`config.mk`:
```
export PLATFORM = ihp-sg13g2
export DESIGN_NAME = mc_control
export DESIGN_NICKNAME = d
export VERILOG_FILES = /design/src/rtl/mc_control.sv
export SDC_FILE = /design/constraint.sdc
export NUM_CORES = 1
export LEC_CHECK = 0
export BUFFER_PORTS_ARGS = -buffer_cell sg13g2_buf_2
export CAP_MARGIN = 20
export CORE_AREA = 18 18 81 84
export DETAILED_ROUTE_END_ITERATION = 8
export DIE_AREA = 0 0 99 102
export GPL_ROUTABILITY_DRIVEN = 0
export PLACE_DENSITY_LB_ADDON = 0.05
export SLEW_MARGIN = 25
export SYNTH_ARGS = -nofsm -noshare
export SYNTH_HDL_FRONTEND = slang
export SYNTH_SLANG_ARGS = --single-unit
```
`constraint.sdc`:
```
create_clock -name CLK -period 1.3 [get_ports CLK]
set_input_delay 0.26 -clock CLK [delete_from_list [all_inputs] [get_ports CLK]]
set_output_delay 0.26 -clock CLK [all_outputs]
set_load 0.01 [all_outputs]
```
`src/rtl/mc_control.sv`:
```
// Main control FSM for the multi-cycle MIPS datapath.
// Moore outputs per state, with Mealy terms only on mem_ready and zero, plus a memory watchdog.
//
// state     | meaning
// FETCH     | read instruction at PC, load IR, PC += 4
// DECODE    | branch target into ALUOut, dispatch on opcode
// MEM_ADDR  | effective address into ALUOut
// MEM_READ  | load data from memory into MDR
// MEM_WB    | MDR into rt
// MEM_WRITE | store B to memory
// R_EXEC    | R-type ALU operation
// R_WB      | ALUOut into rd
// BRANCH    | compare rs/rt, conditionally load branch target
// JUMP      | j / jal
// I_EXEC    | addi ALU operation
// I_WB      | ALUOut into rt
// JR        | PC from rs
// ERR       | illegal opcode or memory timeout, held until reset
module mc_control #(
  parameter int MEM_TIMEOUT = 15,
  parameter int TW          = 4
) (
  input  logic       CLK,
  input  logic       RST,
  input  logic [5:0] opcode,
  input  logic [5:0] funct,
  input  logic       zero,
  input  logic       mem_ready,
  output logic       pc_we,
  output logic [1:0] pc_src,
  output logic       iord,
  output logic       mem_re,
  output logic       mem_we,
  output logic       ir_we,
  output logic       reg_we,
  output logic [1:0] reg_dst,
  output logic [1:0] mem_to_reg,
  output logic       alu_src_a,
  output logic [1:0] alu_src_b,
  output logic [1:0] alu_op,
  output logic [3:0] state,
  output logic       retire,
  output logic       err
);

  typedef enum logic [3:0] {
    S_FETCH     = 4'd0,
    S_DECODE    = 4'd1,
    S_MEM_ADDR  = 4'd2,
    S_MEM_READ  = 4'd3,
    S_MEM_WB    = 4'd4,
    S_MEM_WRITE = 4'd5,
    S_R_EXEC    = 4'd6,
    S_R_WB      = 4'd7,
    S_BRANCH    = 4'd8,
    S_JUMP      = 4'd9,
    S_I_EXEC    = 4'd10,
    S_I_WB      = 4'd11,
    S_JR        = 4'd12,
    S_ERR       = 4'd15
  } state_t;

  state_t          state_q, state_d;
  logic [TW-1:0]   wd_q, wd_d;
  logic            wait_st, timeout;
  logic            pc_we_c, mem_we_c, ir_we_c, reg_we_c, retire_c;

  always_ff @(posedge CLK or negedge RST) begin
    if (!RST) begin
      state_q <= S_FETCH;
      wd_q    <= '0;
    end else begin
      state_q <= state_d;
      wd_q    <= wd_d;
    end
  end

  assign wait_st = (state_q == S_FETCH) || (state_q == S_MEM_READ) || (state_q == S_MEM_WRITE);
  assign timeout = (MEM_TIMEOUT > 0) && wait_st && !mem_ready && (wd_q == TW'(MEM_TIMEOUT));
  assign wd_d    = (wait_st && !mem_ready) ? wd_q + TW'(1) : '0;

  always_comb begin
    state_d    = state_q;
    pc_we_c    = 1'b0;
    pc_src     = 2'b00;
    iord       = 1'b0;
    mem_re     = 1'b0;
    mem_we_c   = 1'b0;
    ir_we_c    = 1'b0;
    reg_we_c   = 1'b0;
    reg_dst    = 2'b00;
    mem_to_reg = 2'b00;
    alu_src_a  = 1'b0;
    alu_src_b  = 2'b00;
    alu_op     = 2'b00;
    retire_c   = 1'b0;
    err        = 1'b0;
    if (timeout) begin
      state_d = S_ERR;
    end else begin
      case (state_q)
        S_FETCH: begin
          mem_re    = 1'b1;
          alu_src_b = 2'b01;
          ir_we_c   = mem_ready;
          pc_we_c   = mem_ready;
          if (mem_ready) state_d = S_DECODE;
        end
        S_DECODE: begin
          alu_src_b = 2'b11;
          case (opcode)
            6'h23, 6'h2B: state_d = S_MEM_ADDR;
            6'h00:        state_d = (funct == 6'h08) ? S_JR : S_R_EXEC;
            6'h04, 6'h05: state_d = S_BRANCH;
            6'h02, 6'h03: state_d = S_JUMP;
            6'h08:        state_d = S_I_EXEC;
            default:      state_d = S_ERR;
          endcase
        end
        S_MEM_ADDR: begin
          alu_src_a = 1'b1;
          alu_src_b = 2'b10;
          state_d   = (opcode == 6'h23) ? S_MEM_READ : S_MEM_WRITE;
        end
        S_MEM_READ: begin
          iord   = 1'b1;
          mem_re = 1'b1;
          if (mem_ready) state_d = S_MEM_WB;
        end
        S_MEM_WB: begin
          reg_we_c   = 1'b1;
          mem_to_reg = 2'b01;
          retire_c   = 1'b1;
          state_d    = S_FETCH;
        end
        S_MEM_WRITE: begin
          iord     = 1'b1;
          mem_we_c = 1'b1;
          retire_c = mem_ready;
          if (mem_ready) state_d = S_FETCH;
        end
        S_R_EXEC: begin
          alu_src_a = 1'b1;
          alu_op    = 2'b10;
          state_d   = S_R_WB;
        end
        S_R_WB: begin
          reg_we_c = 1'b1;
          reg_dst  = 2'b01;
          retire_c = 1'b1;
          state_d  = S_FETCH;
        end
        S_BRANCH: begin
          alu_src_a = 1'b1;
          alu_op    = 2'b01;
          pc_src    = 2'b01;
          pc_we_c   = (opcode == 6'h04) ? zero : !zero;
          retire_c  = 1'b1;
          state_d   = S_FETCH;
        end
        S_JUMP: begin
          pc_we_c  = 1'b1;
          pc_src   = 2'b10;
          retire_c = 1'b1;
          if (opcode == 6'h03) begin
            reg_we_c   = 1'b1;
            reg_dst    = 2'b10;
            mem_to_reg = 2'b10;
          end
          state_d = S_FETCH;
        end
        S_I_EXEC: begin
          alu_src_a = 1'b1;
          alu_src_b = 2'b10;
          state_d   = S_I_WB;
        end
        S_I_WB: begin
          reg_we_c = 1'b1;
          retire_c = 1'b1;
          state_d  = S_FETCH;
        end
        S_JR: begin
          pc_we_c  = 1'b1;
          pc_src   = 2'b11;
          retire_c = 1'b1;
          state_d  = S_FETCH;
        end
        S_ERR: begin
          err = 1'b1;
        end
        default: state_d = S_ERR;
      endcase
    end
  end

  // State resets asynchronously to FETCH, whose outputs depend on mem_ready; mask writes during reset.
  assign pc_we  = RST & pc_we_c;
  assign ir_we  = RST & ir_we_c;
  assign reg_we = RST & reg_we_c;
  assign mem_we = RST & mem_we_c;
  assign retire = RST & retire_c;
  assign state  = state_q;

endmodule

```
==> flow_summary.json, run 1 <==
{
  "status": "finished with violations",
  "violations": "negative setup slack",
  "clock_path_buffers": 2,
  "fp.coreArea_um2": 4010,
  "place_area_um2": 2110,
  "synthCells": 145,
  "power.density_nw_per_um2": 858,
  "hold_viol_final": 0,
  "hold_start": "wd_q[0]$_DFF_PN0_",
  "layout-drive-gt1-share": 0.295,
  "cp-end-kind": "primary output",
  "firstDrtPassIters": 4,
  "drtIter0Drc": 111,
  "first_global_vias": 1177,
  "slowest_stage": "dfrbpq_2",
  "synthesis.nets": 161,
  "io_pins": 39,
  "cts.sinks": 8,
  "nets": 218,
  "insertion_delay_ns": 0.15,
  "fmax_mhz": 768,
  "cts_tree": "built",
  "final_cell_mix": "44 x buf_2, 26 x nor2_1, 17 x buf_1, 16 x o21ai_1",
  "grt.total_usage": 0.0614,
  "tightest_slew_ns": 0.210,
  "die_h_um": 102,
  "diodes": 0,
  "syn_avg_cell_area_um2": 12.0,
  "nWellTaps": 0,
  "start_kind": "flip-flop",
  "start_util": 0.433,
  "worst_hold_slack_ns": 0.321,
  "hold_path_end": "wd_q[0]$_DFF_PN0_",
  "final-setup-viol-count": 2,
  "synth_cell_types": 30,
  "leakage_uw": 0.122,
  "ff2ff_path_depth": 7,
  "fin_setup_tns_ns": -0.00413,
  "syn-cell-area_um2": 1740,
  "hold_class": "flip-flop to flip-flop",
  "clk_pin_slew_ns": 0.05,
  "ys_ff_latch": 8,
  "hold_buffers": 0,
  "critPathMaxFanout": 7,
  "grt_pass1_wl_mm": 7.11,
  "wl_metal2_mm": 2.34,
  "ant_nets": 0,
  "final_cell_area_um2": 2200,
  "arrival_ns": 1.04,
  "syn_to_final_growth_pct": 26.5,
  "cp.required_ns": 1.04,
  "gr-total-overflow": 0,
  "drv_fanout": 0,
  "drv_cap": 0,
  "synth_top_cell_by_area": "dfrbpq_1",
  "wl_mm": 4.54,
  "layout_commonest_cell": "buf_2",
  "ys_warn_count": 1,
  "setup_ws_ns": -0.00212,
  "vias": 1199,
  "numCtsBuffers": 3,
  "pre_cts_ws_ns": 0.0702,
  "dr_wl_metal3_mm": 2.07,
  "utilization": 0.548,
  "yosysSeqAreaShare": 0.226,
  "dp_hpwl_mm": 3.71,
  "wl_per_cell_um": 22.7,
  "cp_cell_sequence": "buf_1 -> nor4_2 -> a22oi_1 -> nor2_2 -> nor2b_1 -> buf_2",
  "drv_slew": 0,
  "viasPerCell": 6.00,
  "ys_top_cells_by_area": "dfrbpq_1 23%, nor2_1 12%, o21ai_1 8.4%, xor2_1 5.0%, buf_8 4.1%",
  "antenna_found_initial": 0,
  "worstHoldPathCells": 1,
  "drc": 0,
  "critical-path-max-stage-delay_ns": 0.22,
  "metal4RoutedLength_um": 130,
  "skew_ns": 0.00331,
  "yosysTopAreaCellShare": 0.226,
  "dieArea_um2": 10100,
  "fillers": 247,
  "r2r-end": "state[2]$_DFFE_PN0P_",
  "maxSlewHeadroom": 0.916,
  "fin_crit_ns": 1.30,
  "rows": 17,
  "r2r_start": "state[3]$_DFFE_PN0P_",
  "io_buffers": 38,
  "rsz0062_at_grt": "yes",
  "period_share": 1.00,
  "root_buffer": "buf_2",
  "vdd_ir_drop_max_uv": 8640,
  "htreeDepth": 1,
  "grt_max_degree": 9,
  "die_w_um": 99,
  "criticalPathCategory": "flip-flop to primary output",
  "rrSetupSlack_ns": 0.17
}
-- through the flow --
stage / cells / total power, uW
4_1_cts: 198 / 1840
6_report: 200 / 1880
2_1_floorplan: 145 / 1330
5_1_grt: 200 / 2030
3_3_place_gp: 195 / 1690
3_5_place_dp: 195 / 1700
-- logic make-up (layout without fill, tap and decap cells) --
logic type	count (synthesis)	count (layout)	share of synthesized area
buf+inv	16	71	0.0982
compound gates	31	31	0.179
xor+xnor	7	7	0.0585
flops	8	8	0.226
simple gates	82	82	0.428
mux	1	1	0.0105
-- state kept, by name, indices dropped and copies added, names as in the netlist --
signal / cells
wd_q: 4
state: 4
-- worst max-delay path by stage --
stage,from,endpoint,slack [ns],cells past startpoint
6_report,state[3]$_DFFE_PN0P_,alu_src_b[0],-0.002,6
5_1_grt,state[3]$_DFFE_PN0P_,pc_we,-0.11,7
4_1_cts,state[1]$_DFFE_PN0P_,mem_re,-0.005,5
3_5_place_dp,opcode[5],pc_we,0.07,7
3_3_place_gp,opcode[5],pc_we,0.08,7
2_1_floorplan,state[3]$_DFFE_PN0P_,mem_we,0.17,6
-- synth_stat cells --
library cell  number
nor2_1            28
o21ai_1           16
dfrbpq_1           8
nand2_1            8
a21oi_1            7
inv_1              6
nand2b_1           6
nand3_1            6
nor3_1             6
or2_1              6
xor2_1             6
and2_1             5
a221oi_1           4
a22oi_1            4
nand4_1            4
nor2b_1            4
buf_1              3
buf_8              3
nor4_2             3
buf_4              2
and3_1             1
and4_1             1
buf_2              1
inv_2              1
mux2_1             1
nand3b_1           1
nor2_2             1
nor2b_2            1
nor4_1             1
xnor2_1            1
-- layout make-up --
| class | count | area (um2) | area share |
|---|---|---|---|
| Sequential cell | 8 | 397 | 0.181 |
| Clock buffer | 3 | 27.2 | 0.0124 |
| Multi-Input combinational cell | 121 | 1180 | 0.539 |
| Timing Repair Buffer | 61 | 548 | 0.249 |
| Inverter | 7 | 39.9 | 0.0182 |
-- worst max-delay path, delay by kind of cell, from the launching register on --
kind | cells | cell delay [ns]
AND/OR/NAND/NOR | 3 | 0.34
flip-flops | 1 | 0.22
buffers and inverters | 2 | 0.18
AO/OA/AOI/OAI | 1 | 0.14
-- routing by layer --
| metal | global-route usage | share of wire |
|---|---|---|
| Metal3 | 0.101 | 0.46 |
| Metal5 | 0 | 0 |
| Metal4 | 0 | 0.029 |
| Metal2 | 0.149 | 0.51 |
-- power by group --
group / internal [uW] / switching (uW)
logic: 552 / 700
clock network: 45.6 / 50.8
registers: 464 / 71.2
-- repair_timing --
item	in CTS	in global routing
cloned	0	0
gates resized for setup	5	7
pin swaps	1	7
setup buffers	0	2
setup endpoints to repair	8	12
No activity file was read; power rests on OpenSTA's default activity.
==> run 2: changes to the inputs <==
==> constraint.sdc (replaced) <==
create_clock -name CLK -period 1.1 [get_ports CLK]
set_input_delay 0.11 -clock CLK [delete_from_list [all_inputs] [get_ports CLK]]
set_output_delay 0.11 -clock CLK [all_outputs]
set_load 0.01 [all_outputs]
==> flow_summary.json, run 2 (synthesized netlist as in run 1, its figures left out) <==
{
  "fin_crit_ns": 1.11,
  "nWellTaps": 0,
  "comb_power_share": 0.682,
  "hold_class": "input port to async pin",
  "cp.required_ns": 0.99,
  "cp-end-kind": "primary output",
  "cp_cell_sequence": "buf_1 -> nor2_1 -> buf_1 -> nand3_1 -> nor2_1 -> buf_2",
  "final_cell_mix": "46 x buf_2, 27 x nor2_1, 24 x buf_1, 16 x o21ai_1, 7 x a21oi_1",
  "crit_start": "state[2]$_DFFE_PN0P_",
  "critPathMaxFanout": 7,
  "layout_commonest_cell": "buf_2",
  "fp.coreArea_um2": 4010,
  "gr-total-overflow": 0,
  "die_w_um": 99,
  "nets": 229,
  "io_pins": 39,
  "p_int_uw": 1390,
  "dr_wl_metal3_mm": 2.03,
  "wl_metal2_mm": 2.47,
  "fillers": 256,
  "place_inst": 198,
  "place_area_um2": 2150,
  "cts.sinks": 8,
  "swShare": 0.420,
  "p_clk_frac": 0.047,
  "final_cells": 211,
  "hold_buffers": 0,
  "power_frac_seq": 0.271,
  "rrSetupSlack_ns": 0.07,
  "wl_per_cell_um": 21.5,
  "slowest_stage": "dfrbpq_2",
  "period_share": 1.01,
  "cp.depth": 6,
  "grt_pass1_wl_mm": 7.30,
  "rows": 17,
  "drv_fanout": 0,
  "hold_viol_final": 0,
  "highest_layer": "Metal4",
  "status": "finished with violations",
  "worst_hold_slack_ns": 0.206,
  "firstDrtPassIters": 4,
  "clk_pin_slew_ns": 0.05,
  "utilization": 0.580,
  "numCtsBuffers": 3,
  "dp_hpwl_mm": 3.67,
  "dieArea_um2": 10100,
  "r2r_start": "state[3]$_DFFE_PN0P_",
  "rsz0062_at_grt": "yes",
  "path_buf_inv": 3,
  "vias": 1182,
  "fmax_mhz": 900,
  "start_kind": "flip-flop",
  "tightest_slew_ns": 0.218,
  "grt_max_degree": 9,
  "drv_slew": 0,
  "final-setup-viol-count": 1,
  "ant_nets": 0,
  "critical-path-max-stage-delay_ns": 0.23,
  "grt.total_usage": 0.0633,
  "power.density_nw_per_um2": 1030,
  "violations": "negative setup slack",
  "first_global_vias": 1215,
  "critical-path-top-delay-family": "buffers and inverters",
  "diodes": 0,
  "skew_ns": 0.000174,
  "final_cell_area_um2": 2330,
  "start_util": 0.433,
  "ff2ff_path_depth": 7,
  "setup_ws_ns": -0.0109,
  "root_buffer": "buf_2",
  "htreeDepth": 1,
  "io_buffers": 38,
  "die_h_um": 102,
  "wl_mm": 4.54,
  "insertion_delay_ns": 0.15,
  "cts_tree": "built",
  "layout-drive-gt1-share": 0.322,
  "metal4RoutedLength_um": 43,
  "crit_path_end": "mem_re",
  "drc": 0,
  "r2r-end": "state[2]$_DFFE_PN0P_",
  "criticalPathCategory": "flip-flop to primary output",
  "arrival_ns": 1.00,
  "clock_path_buffers": 2,
  "p_switching_uw": 1000,
  "antenna_found_initial": 0,
  "leakage_uw": 0.114,
  "syn_to_final_growth_pct": 34.0,
  "drtIter0Drc": 77,
  "vdd_ir_drop_max_uv": 8640,
  "drv_cap": 0,
  "viasPerCell": 5.60,
  "maxSlewHeadroom": 0.913
}
run 2: power by group through the flow:
stage          Sequential [uW]  Clock, uW  Combinational (uW)
3_3_place_gp               637          0                1410
2_1_floorplan              610          0                 965
5_1_grt                    661        125                1800
3_5_place_dp               640          0                1420
4_1_cts                    653        115                1550
6_report                   649        112                1630
run 2: what timing repair did:
item / in CTS / in global routing
endpoints found under the setup margin: 13 / 16
gates cloned: 0 / 0
pin swaps: 5 / 1
resized for setup: 15 / 8
setup buffers: 5 / 6
run 2: worst min path at each step:
| stage | start | end |
|---|---|---|
| global placement | wd_q[0]$_DFF_PN0_ | wd_q[0]$_DFF_PN0_ |
| finish | RST | state[0]$_DFFE_PN0P_ |
| detailed placement | wd_q[0]$_DFF_PN0_ | wd_q[0]$_DFF_PN0_ |
| global route | RST | state[0]$_DFFE_PN0P_ |
| floorplan | RST | state[0]$_DFFE_PN0P_ |
| CTS | RST | state[0]$_DFFE_PN0P_ |
run 2: area by class of cell:
type / count / area, um2 / share of cell area
Multi-Input combinational cell: 121 / 1190 / 0.512
Clock buffer: 3 / 27.2 / 0.0117
Inverter: 7 / 43.5 / 0.0187
Sequential cell: 8 / 399 / 0.172
Timing Repair Buffer: 72 / 664 / 0.285
run 2: worst register-to-register path, stage delays in order (launching register included):
cell	delay, ns
dfrbpq_2	0.21
buf_8	0.09
or2_1	0.12
buf_2	0.10
nor2_2	0.07
o21ai_1	0.05
or2_1	0.11
a221oi_1	0.15
run 2: per-layer routing:
metal	global-route usage	vias up
Metal1	-	640
Metal2	0.161	530
Metal3	0.0977	12
Metal4	0.000940	0
Metal5	0	-
run 2: stage by stage:
step,TNS (ns),total power [uW],worst slack [ns]
floorplan,0,1570,0.115
global placement,0,2050,0.0658
detailed placement,0,2060,0.0578
CTS,-0.00470,2310,-0.00470
global route,-0.443,2590,-0.0796
finish,-0.0109,2390,-0.0109
